==> config.mk <==
export PLATFORM = asap7
export DESIGN_NAME = truth_table_scanner
export DESIGN_NICKNAME = d
export VERILOG_FILES = /design/src/rtl/truth_table_scanner_pkg.sv /design/src/rtl/truth_table_scanner_bool_eval_core.sv /design/src/rtl/truth_table_scanner.sv
export SDC_FILE = /design/constraint.sdc
export NUM_CORES = 1
export LEC_CHECK = 0
export ABC_AREA = 1
export BUFFER_PORTS_ARGS = -buffer_cell BUFx2_ASAP7_75t_R
export CORE_UTILIZATION = 30
export CORNER = TC
export DETAILED_ROUTE_END_ITERATION = 16
export PLACE_DENSITY = 0.55
export SLEW_MARGIN = 5
export SYNTH_ARGS = -nofsm -noshare
export SYNTH_HDL_FRONTEND = slang
export SYNTH_HIERARCHICAL = 1
export SYNTH_MINIMUM_KEEP_SIZE = 0
export SYNTH_SLANG_ARGS = --single-unit
==> constraint.sdc <==
# times in ps, capacitances in fF
create_clock -name clk -period 1120 [get_ports clk]
set_input_delay 112 -clock clk [delete_from_list [all_inputs] [get_ports clk]]
set_output_delay 112 -clock clk [all_outputs]
set_load 0.5 [all_outputs]
==> src/rtl/truth_table_scanner_pkg.sv <==
// Shared types, sizes and helpers for the truth-table scanner.
package truth_table_scanner_pkg;

  localparam int unsigned NUM_VECTORS = 16;
  localparam int unsigned IDX_W       = 4;

  // Y = A*(B+C) + A*C*D reduces to A*(B+C): ones at vectors 10..15.
  localparam logic [NUM_VECTORS-1:0] GOLDEN_TT = 16'hFC00;

  typedef enum logic [2:0] {
    StIdle,
    StApply,
    StSettle,
    StSample,
    StDone
  } state_e;

  // Number of set bits in a 16-bit word (0..16).
  function automatic logic [4:0] popcount16(input logic [NUM_VECTORS-1:0] v);
    logic [4:0] n;
    n = '0;
    for (int i = 0; i < NUM_VECTORS; i++) begin
      n = n + {4'b0, v[i]};
    end
    return n;
  endfunction

  // Index of the lowest set bit; 0 when no bit is set.
  function automatic logic [IDX_W-1:0] lowest_set_idx(input logic [NUM_VECTORS-1:0] v);
    logic [IDX_W-1:0] r;
    r = '0;
    for (int i = NUM_VECTORS - 1; i >= 0; i--) begin
      if (v[i]) begin
        r = IDX_W'(i);
      end
    end
    return r;
  endfunction

endpackage

==> src/rtl/truth_table_scanner_bool_eval_core.sv <==
// Pure combinational evaluator for Y = A*(B+C) + A*C*D, vec = {A,B,C,D}.
module bool_eval_core (
  input  logic [3:0] vec,
  output logic       y
);

  logic a, b, c, d;

  // Unpack the vector with A as the MSB.
  always_comb begin
    {a, b, c, d} = vec;
    y = (a & (b | c)) | (a & c & d);
  end

endmodule

==> src/rtl/truth_table_scanner.sv <==
// Walks all 16 input vectors through the evaluator, captures the truth
// table and compares it against a caller-supplied expected mask.
module truth_table_scanner
  import truth_table_scanner_pkg::*;
#(
  parameter int unsigned SETTLE_CYCLES = 1
) (
  input  logic                   clk,
  input  logic                   rst_n,
  input  logic                   start,
  input  logic                   abort,
  input  logic [NUM_VECTORS-1:0] expected,
  output logic [IDX_W-1:0]       vec_out,
  output logic                   busy,
  output logic                   done,
  output logic [NUM_VECTORS-1:0] table_out,
  output logic                   pass,
  output logic [4:0]             mismatch_count,
  output logic [IDX_W-1:0]       first_fail_idx
);

  localparam logic [3:0] SettleInit = 4'(SETTLE_CYCLES);
  localparam bit         HasSettle  = (SETTLE_CYCLES != 0);

  state_e                 state_q, state_d;
  logic [IDX_W-1:0]       idx_q, idx_d;
  logic [3:0]             settle_q, settle_d;
  logic [NUM_VECTORS-1:0] shadow_q, shadow_d;
  logic [NUM_VECTORS-1:0] exp_q, exp_d;
  logic [NUM_VECTORS-1:0] table_q;
  logic                   pass_q;
  logic [4:0]             mm_q;
  logic [IDX_W-1:0]       ffi_q;
  logic                   commit;
  logic                   y;
  logic [NUM_VECTORS-1:0] diff;

  // The scanner is the only driver of the evaluator inputs.
  bool_eval_core u_eval (
    .vec (idx_q),
    .y   (y)
  );

  // Next-state, index, settle countdown and shadow capture.
  always_comb begin
    state_d  = state_q;
    idx_d    = idx_q;
    settle_d = settle_q;
    shadow_d = shadow_q;
    exp_d    = exp_q;
    commit   = 1'b0;
    unique case (state_q)
      StIdle: begin
        if (start && !abort) begin
          state_d = StApply;
          idx_d   = '0;
          exp_d   = expected;
        end
      end
      StApply: begin
        settle_d = SettleInit;
        state_d  = HasSettle ? StSettle : StSample;
      end
      StSettle: begin
        if (settle_q <= 4'd1) begin
          settle_d = '0;
          state_d  = StSample;
        end else begin
          settle_d = settle_q - 4'd1;
        end
      end
      StSample: begin
        shadow_d[idx_q] = y;
        // Last vector goes to DONE instead of wrapping the index.
        if (idx_q == IDX_W'(NUM_VECTORS - 1)) begin
          state_d = StDone;
          commit  = 1'b1;
        end else begin
          idx_d   = idx_q + 1'b1;
          state_d = StApply;
        end
      end
      StDone: begin
        state_d = StIdle;
      end
      default: begin
        state_d = StIdle;
      end
    endcase
    // Abort overrides everything outside IDLE; an aborted scan commits nothing.
    if (abort && (state_q != StIdle)) begin
      state_d = StIdle;
      commit  = 1'b0;
    end
  end

  // Compare the completed table (including the bit captured this cycle).
  always_comb begin
    diff = shadow_d ^ exp_q;
  end

  // Controller state, index, settle counter, shadow and expected registers.
  always_ff @(posedge clk or negedge rst_n) begin
    if (!rst_n) begin
      state_q  <= StIdle;
      idx_q    <= '0;
      settle_q <= '0;
      shadow_q <= '0;
      exp_q    <= '0;
    end else begin
      state_q  <= state_d;
      idx_q    <= idx_d;
      settle_q <= settle_d;
      shadow_q <= shadow_d;
      exp_q    <= exp_d;
    end
  end

  // Results load on the edge into DONE so they are valid alongside done.
  always_ff @(posedge clk or negedge rst_n) begin
    if (!rst_n) begin
      table_q <= '0;
      pass_q  <= 1'b0;
      mm_q    <= '0;
      ffi_q   <= '0;
    end else if (commit) begin
      table_q <= shadow_d;
      pass_q  <= (diff == '0);
      mm_q    <= popcount16(diff);
      ffi_q   <= lowest_set_idx(diff);
    end
  end

  assign vec_out        = idx_q;
  assign busy           = (state_q != StIdle);
  assign done           = (state_q == StDone);
  assign table_out      = table_q;
  assign pass           = pass_q;
  assign mismatch_count = mm_q;
  assign first_fail_idx = ffi_q;

endmodule

### Word level (Yosys, flattened, before mapping)

Cells that the tools add are included.

* add/sub/neg operators: 17
* $lt $le $gt $ge: 3
* equality and inequality tests: 9
* multiplexer cells: 33
* bitwise logic cells: 6
* reduce and logical (&&, ||, !) cells: 12

Operators by type and width (count)
* 4-bit two-way mux: 19
* 5-bit by 1-bit adder with 5-bit output: 11
* 16-bit bitwise mux: 1
* 16-bit zero test: 1
* 16-bit two-way mux: 1
* 4-bit one-hot mux with 2 select lines: 2
* 16-bit XOR: 1
* 3-bit two-way mux: 4
* 3-bit one-hot mux with 4 select lines: 1
* 3-bit by 2-bit equality test with 1-bit output, second input constant: 2
* 3-bit != test, second input constant: 2
* 4-bit by 1-bit adder with 5-bit output: 1
* 4-bit by 5-bit < comparator with 1-bit output, second input constant: 1
* 3-bit by 1-bit adder with 4-bit output: 1
* 4-bit by 1-bit adder with 4-bit output, second input constant: 1
* 1-bit demux with 4-bit select: 1
* 4-bit equality test, second input constant: 1
* 4-bit by 1-bit >= comparator with 1-bit output, second input constant: 1
* 4-bit by 1-bit less-or-equal comparator with 1-bit output, second input constant: 1
* 1-bit two-way mux: 4
* 2-bit != test, second input constant: 2
* 2-bit AND reduction: 2
* 2-bit nonzero test: 2
* 4-bit by 1-bit subtractor with 4-bit output, second input constant: 1
* 11 further kinds: 16

* register bits after elaboration: 69
* logic and storage cells: 89

### Depth between registers and ports, before layout

Gate-level depths: netlist (run 1).

* depth after elaboration: 23
* gate-level depth with buffers: 22
* depth with buffers taken out: 20

### Hierarchy

Netlist (run 1), hierarchy kept.

By module, submodules not included
* truth_table_scanner: instances 1, cells an instance 448, area each 61.294 um2, sequential area each 26.157 um2
* bool_eval_core: instances 1, cells an instance 4, area each 0.292 um2, sequential area each 0.000 um2

### Worst setup path after synthesis (run 1)

Ideal clock, no wire load.

* kind: register -> register
* from: register idx_q[2] (netlist: vec_out[2])
* to: register mm_q[3] (netlist: mismatch_count[3])
* setup time: 28.1 ps
* data arrival time: 700.3 ps
* required time: 1091.9 ps
* path slack: 391.6 ps
* stages on the path, launching flop included: 20
* period minus slack after synthesis: 728.4 ps
* cell sequence: DFFASRHQNx1 -> INVx2 -> INVx2 -> AOI21x1 -> BUFx2 -> INVx1 -> OR4x1 -> NAND2x2 -> XOR2x2 -> FAx1 -> FAx1 -> FAx1 -> INVx1 -> FAx1 -> OR2x2 -> FAx1 -> AND2x2 -> INVx1 -> OA211x2 -> OAI22x1

* elaborated cells between the ends (all ways): 30
* those cells by class: 15 x add/sub; 2 x order compare; 1 x eq/ne; 7 x mux; 4 x bitwise; 1 x reduce/logical

RTL lines
* start, declared: RTL line truth_table_scanner.sv:26 `logic [IDX_W-1:0] idx_q, idx_d;`
* start signal, assigned: RTL line truth_table_scanner.sv:112 `idx_q <= idx_d;`
* 1-bit bitwise OR: RTL line truth_table_scanner_bool_eval_core.sv:12 `y = (a & (b | c)) | (a & c & d);`
* 1-bit AND: RTL line truth_table_scanner_bool_eval_core.sv:12
* 1-bit bitwise OR: RTL line truth_table_scanner_bool_eval_core.sv:12
* named net y: RTL line truth_table_scanner.sv:35 `logic y;`
* 16-bit bitwise mux: RTL line truth_table_scanner.sv:73 `shadow_d[idx_q] = y;`
* 16-bit two-way mux: RTL line truth_table_scanner.sv:52 `unique case (state_q)`
* named net shadow_d[9]: RTL line truth_table_scanner.sv:28 `logic [NUM_VECTORS-1:0] shadow_q, shadow_d;`
* 16-bit XOR: RTL line truth_table_scanner.sv:99 `diff = shadow_d ^ exp_q;`
* 5-bit by 1-bit adder with 5-bit output (7 in a row): RTL line truth_table_scanner_pkg.sv:23 `n = n + {4'b0, v[i]};`
* end signal, assigned: RTL line truth_table_scanner.sv:129 `mm_q <= popcount16(diff);`
* end, declared: RTL line truth_table_scanner.sv:32 `logic [4:0] mm_q;`

The timed path passes the listed nets, and every way through them passes these cells.
A chain may end at the register's enable or synchronous reset.

### Worst setup path after layout (run 1)

* from: register idx_q[1] (netlist: vec_out[1])
* to: register mm_q[3] (netlist: mismatch_count[3])

* elaborated cells between the ends (all ways): 32
* those cells by class: 15 x add/sub; 2 x order compare; 1 x eq/ne; 7 x mux; 6 x bitwise; 1 x reduce/logical

RTL lines (RTL line)
* 1-bit bitwise OR or 1-bit AND (tied branches): truth_table_scanner_bool_eval_core.sv:12
* 1-bit AND: truth_table_scanner_bool_eval_core.sv:12
* 1-bit bitwise OR *: truth_table_scanner_bool_eval_core.sv:12
* named net y: truth_table_scanner.sv:35
* 16-bit bitwise mux *: truth_table_scanner.sv:73
* 16-bit two-way mux *: truth_table_scanner.sv:52
* named net shadow_d[9]: truth_table_scanner.sv:28
* 16-bit XOR *: truth_table_scanner.sv:99
* 5-bit by 1-bit adder with 5-bit output * (7 in a row): truth_table_scanner_pkg.sv:23

Mark *: on every way through the listed nets, which the timed path passes. The rest lies on a longest branch.

==> run summary, run 1 <==
status -> finished, final reports clean
Crit Path Class -> flip-flop to flip-flop
Post-CTS Setup Inserts -> 0
Post-Layout Cell Count -> 667
Clock Skew -> 4.13 ps
critical-path maximum fanout -> 15
Power Density -> 5730 mW/mm2
Critical R2R Capture -> mismatch_count[3]$_DFFE_PN0P_
Worst Reg-to-Reg Cells -> 18
FILL cells -> 1,000
register bit count reported by yosys -> 69
Die X-Extent -> 16.3 um
Max-slew headroom -> 0.217
r2r setup slk -> 281 ps
Detail Route Antenna Nets -> 0
dpl cells -> 652
Slew Limit Fails -> 0
WL final -> 1230 um
Starting Density -> 0.308
final-stage net count -> 589
TNS Setup -> 0 ps
sequential-to-total area share from yosys stat -> 0.425
Setup Viol. Count Final -> 0
Synth top area share -> 0.425
vias per cell -> 6.11
area growth from synthesis to layout -> 14.9%
Port Buf Inserts -> 51
Worst Tran Pin Value -> 251 ps
clk slew on worst S/H paths -> 21 ps
diode count -> 0
critical path required time -> 1160 ps
cts hold-fix bufs -> 0
Site Rows -> 52
asr flop ratio synth -> 1.00
core box area -> 200 um2
top cell type by total area after synthesis -> DFFASRHQNx1
dominant cell by count in the synthesized netlist -> INVx1
H-tree levels -> 3
fmax -> 1.19 GHz
crit path launch type -> flip-flop
fin util -> 0.354
CP arrival -> 879 ps
leakage power -> 48.8 nW
top area cells in the synthesized netlist -> DFFASRHQNx1, AO21x1, NOR2x1, INVx1, OAI21x1
via count -> 4,077
pin count of the biggest net entering global routing -> 70
# IOs -> 52
wire per inst -> 1.84 um
DRT iter0 DRCs -> 170
first-pass GRT wire length -> 1940 um
Critical Path End -> mismatch_count[3]$_DFFE_PN0P_
dpl hpwl -> 922 um
cts repair resizes -> 0
gr ovfl total -> 0
CP Launch Point -> vec_out[1]$_DFFE_PN0P_
period utilisation layout -> 0.749
share of post-route cells with drive strength above 1 -> 0.234
Die Area -> 267 um2
vias in the first global route -> 3,749
main flop type after synthesis -> DFFASRHQNx1
CTS max path bufs -> 2
smallest hold slack -> 56.0 ps
Mean Syn Cell Area -> 0.136 um2
Synth Warn # -> 33
clk sinks -> 69
Die H -> 16.3 um
design area -> 70.8 um2
Placer Congestion -> 0.562
Total GRT Usage -> 0.0581
count of maximum capacitance violations -> 0
critical path endpoint category -> flip-flop
Post-Syn Instances -> 452
unrepaired setup endpoints after global routing -> no
fin crit period -> 839 ps
Clock Latency Late Sink -> 63 ps
synth cell count leaders -> INVx1, DFFASRHQNx1, AO21x1
drt pass-1 iters -> 4
Hold Fails Final Rpt -> 0
CTS tree -> built
worst hold path class -> flip-flop to flip-flop
Cell Area, Synth -> 61.6 um2
DP Area -> 69.3 um2
CTS Buf Count -> 9
worst r2r src -> vec_out[1]$_DFFE_PN0P_
DRC Markers -> 0
Distinct cells, synth -> 37
Clock Tree Root -> BUFx4
maximum vdd drop -> 3.32 mV
[where the power goes]
group	internal [mW]	switching [mW]
logic	0.119	0.154
registers	0.0723	0.0132
clock network	0.0220	0.0247
total	0.213	0.192
[worst min path at each step]
stage	startpoint	to	slack, ps	depth (start not counted)
after CTS	mismatch_count[2]$_DFFE_PN0P_	mismatch_count[2]$_DFFE_PN0P_	57	1
after global placement	mismatch_count[2]$_DFFE_PN0P_	mismatch_count[2]$_DFFE_PN0P_	58	1
after floorplan	mismatch_count[2]$_DFFE_PN0P_	mismatch_count[2]$_DFFE_PN0P_	55	1
after global routing	mismatch_count[2]$_DFFE_PN0P_	mismatch_count[2]$_DFFE_PN0P_	57	1
final	mismatch_count[2]$_DFFE_PN0P_	mismatch_count[2]$_DFFE_PN0P_	56	1
after detailed placement	mismatch_count[2]$_DFFE_PN0P_	mismatch_count[2]$_DFFE_PN0P_	57	1
[routing by layer]
metal,global-route usage,part of all wire,routed length (um)
M2,0.142,0.43,524
M3,0.109,0.47,571
M5,0.0158,0.023,28
M7,0,0,0
M4,0.0181,0.082,101
M6,0,0,0
[final cells by class]
| class | count | area [um2] | area share |
|---|---|---|---|
| multi-input cells | 272 | 29.3 | 0.414 |
| clock inverters | 1 | 0.0729 | 0.00103 |
| clock buffers | 14 | 1.41 | 0.0200 |
| inverters | 86 | 3.97 | 0.0560 |
| flip-flops and latches | 69 | 26.2 | 0.370 |
| repair buffers | 52 | 3.81 | 0.0538 |
| tie cells | 69 | 3.02 | 0.0427 |
| well taps | 104 | 3.03 | 0.0429 |
[placed cells by master (no fill, tap or decap), types with 3 or more instances in the layout]
cell	instances
AND2x2	13
AND3x1	24
AO21x1	51
AO32x1	3
AOI21x1	10
BUFx2	55
BUFx4	9
DFFASRHQNx1	69
FAx1	10
INVx1	75
INVx2	9
NAND2x1	25
NAND2x2	5
NAND3x1	7
NOR2x1	50
NOR2x2	7
NOR3x1	6
OA21x2	6
OAI21x1	19
OR3x1	3
OR4x1	6
TIEHIx1	69
XOR2x2	12
[sequential cells by signal (all words and copies together) (netlist names)]
register,flops
mismatch_count,5
settle_q,4
pass,1
state_q,3
first_fail_idx,4
shadow_q,16
table_out,16
exp_q,16
vec_out,4
[logic make-up (layout without fill, tap and decap cells)]
kind of cell	count (synthesis)	count (layout)	share of synthesized area
xor+xnor	14	14	0.0367
simple gates	152	152	0.248
fa+ha+maj	10	10	0.0331
compound gates	96	96	0.158
flops	69	69	0.425
other cells	1	69	0.000710
buf+inv	110	153	0.0990
[metrics by stage]
step                setup slack, ps  total power, mW
finish                          281            0.405
global route                    241            0.423
CTS                             275            0.407
detailed placement              284            0.360
global placement                307            0.358
floorplan                       392            0.338
[critical path, stage by stage (launching register included)]
cell	delay, ps
DFFASRHQNx1	88
INVx2	30
INVx2	11
AOI21x1	61
INVx1	69
OR4x1	58
NAND2x2	17
XOR2x2	34
FAx1	70
FAx1	79
FAx1	58
INVx1	20
FAx1	60
OR2x2	37
FAx1	30
AND2x2	29
INVx1	11
OA211x2	37
OAI22x1	13
(Power assumes the default switching activity.)
==> inputs of run 2 (changes only) <==
==> constraint.sdc (replaced) <==
# times in ps, capacitances in fF
create_clock -name clk -period 845 [get_ports clk]
set_input_delay 84.5 -clock clk [delete_from_list [all_inputs] [get_ports clk]]
set_output_delay 84.5 -clock clk [all_outputs]
set_load 0.5 [all_outputs]
==> run summary, run 2 (synthesis gave the netlist of run 1 again) <==
H-tree levels -> 3 (unchanged)
Clock Latency Late Sink -> 65 ps (was 63 ps)
commonest non-fill, non-tap cells in the layout -> INVx1, DFFASRHQNx1, TIEHIx1 (unchanged)
Placer Congestion -> 0.560 (was 0.562)
diode count -> 0 (unchanged)
Worst Tran Pin Value -> 226 ps (was 251 ps)
most common cell after layout, fill and taps aside -> INVx1 (unchanged)
area occupied by multi-input gates -> 29.3 um2 (unchanged)
share of post-route cells with drive strength above 1 -> 0.239 (was 0.234)
CTS tree -> built (unchanged)
Hold Fails Final Rpt -> 0 (unchanged)
CP arrival -> 813 ps (was 879 ps)
Max-slew headroom -> 0.295 (was 0.217)
Clock Skew -> 4.55 ps (was 4.13 ps)
period utilisation layout -> 0.914 (was 0.749)
Detail Route Antenna Nets -> 0 (unchanged)
# IOs -> 52 (unchanged)
clk sinks -> 69 (unchanged)
fmax -> 1.30 GHz (was 1.19 GHz)
Slew Limit Fails -> 0 (unchanged)
Post-CTS Setup Inserts -> 0 (unchanged)
final-stage net count -> 591 (was 589)
critical-path maximum fanout -> 18 (was 15)
wire per inst -> 1.89 um (was 1.84 um)
CTS max path bufs -> 2 (unchanged)
DR top layer -> M5 (unchanged)
unrepaired setup endpoints after global routing -> no (unchanged)
Setup Viol. Count Final -> 0 (unchanged)
Die H -> 16.3 um (unchanged)
Tot Pwr -> 0.545 mW (was 0.405 mW)
gr ovfl total -> 0 (unchanged)
count of maximum capacitance violations -> 0 (unchanged)
DRT iter0 DRCs -> 66 (was 170)
core box area -> 200 um2 (unchanged)
leakage power -> 49.8 nW (was 48.8 nW)
Power Density -> 7640 mW/mm2 (was 5730 mW/mm2)
dpl hpwl -> 953 um (was 922 um)
cts repair resizes -> 0 (unchanged)
Clock Tree Root -> BUFx4 (unchanged)
worst hold path class -> input pin to flip-flop (was flip-flop to flip-flop)
clk slew on worst S/H paths -> 22 ps (was 21 ps)
area growth from synthesis to layout -> 15.8% (was 14.9%)
Port Buf Inserts -> 51 (unchanged)
Crit Path Class -> flip-flop to flip-flop (unchanged)
critical path required time -> 886 ps (was 1160 ps)
Total GRT Usage -> 0.0607 (was 0.0581)
maximum vdd drop -> 3.98 mV (was 3.32 mV)
drt pass-1 iters -> 3 (was 4)
CTS Buf Count -> 9 (unchanged)
M2 wire length -> 543 um (was 524 um)
Site Rows -> 52 (unchanged)
vias per cell -> 6.04 (was 6.11)
cts hold-fix bufs -> 0 (unchanged)
Worst Reg-to-Reg Cells -> 19 (was 18)
TNS Setup -> 0 ps (unchanged)
M3 WL post-DR -> 600 um (was 571 um)
via count -> 4,044 (was 4,077)
vias in the first global route -> 3,801 (was 3,749)
Die Area -> 267 um2 (unchanged)
fin crit period -> 772 ps (was 839 ps)
r2r setup slk -> 73 ps (was 281 ps)
FILL cells -> 1,017 (was 1,000)
Die X-Extent -> 16.3 um (unchanged)
crit path launch type -> flip-flop (unchanged)
first-pass GRT wire length -> 2020 um (was 1940 um)
WL final -> 1270 um (was 1230 um)
WHS Path Cells -> 2 (was 1)
Starting Density -> 0.308 (unchanged)
pin count of the biggest net entering global routing -> 70 (unchanged)
status -> finished, final reports clean (unchanged)
register area -> 26.2 um2 (unchanged)
DRC Markers -> 0 (unchanged)
M4 WL -> 98 um (was 101 um)
critical path endpoint category -> flip-flop (unchanged)
## run 2: area by class of cell
class                   instances  share of cell area
tie cells                      69              0.0423
flip-flops and latches         69               0.367
clock buffers                  12              0.0215
clock inverters                 4             0.00450
well taps                     104              0.0425
inverters                      86              0.0556
multi-input cells             272               0.411
repair buffers                 54              0.0558
## run 2: worst paths after layout
path                                                    start                       endpoint
worst max-delay path                   state_q[0]$_DFFE_PN0P_  mismatch_count[3]$_DFFE_PN0P_
worst min-delay path                                    abort         state_q[1]$_DFFE_PN0P_
worst max register to register         state_q[0]$_DFFE_PN0P_  mismatch_count[3]$_DFFE_PN0P_
worst min register to register  mismatch_count[2]$_DFFE_PN0P_  mismatch_count[2]$_DFFE_PN0P_
max in group asynchronous                               rst_n           exp_q[5]$_DFFE_PN0P_
min in group asynchronous                               rst_n       table_out[3]$_DFFE_PN0P_
## run 2: critical path, cell delays in order, from the launching register on
cell and delay (ps):
DFFASRHQNx1 87, NOR2x2 24, NAND2x2 52, NOR2x2 30
NAND2x1 22, NAND2x1 10, OA21x2 21, XOR2x2 37
INVx1 13, FAx1 71, FAx1 85, FAx1 57
INVx1 20, FAx1 61, OR2x2 37, FAx1 29
AND2x2 29, INVx1 11, OA211x2 37, OAI22x1 12
## run 2: power by group
group          internal (mW)  switching, mW
Clock                 0.0359         0.0368
Sequential            0.0956         0.0170
Combinational          0.158          0.201
## run 2: metrics by stage
step           area, um2  worst slack [ps]  hold WS, ps  cells  utilization
4_1_cts             71.3              65.9         32.8    670        0.356
3_5_place_dp        69.4              72.2         57.3    654        0.347
5_1_grt             71.3              36.8         31.0    670        0.356
3_3_place_gp        69.4              97.3         57.2    654        0.347
6_report            71.3              72.9         35.5    670        0.356
2_1_floorplan       64.6               117         54.8    520            -
## run 2: per-layer routing
metal | up-vias | GRT usage
M5 | 0 | 0.0117
M6 | 0 | 0
M4 | 31 | 0.0245
M2 | 2281 | 0.148
M7 | - | 0
M1 | 1538 | -
M3 | 194 | 0.113
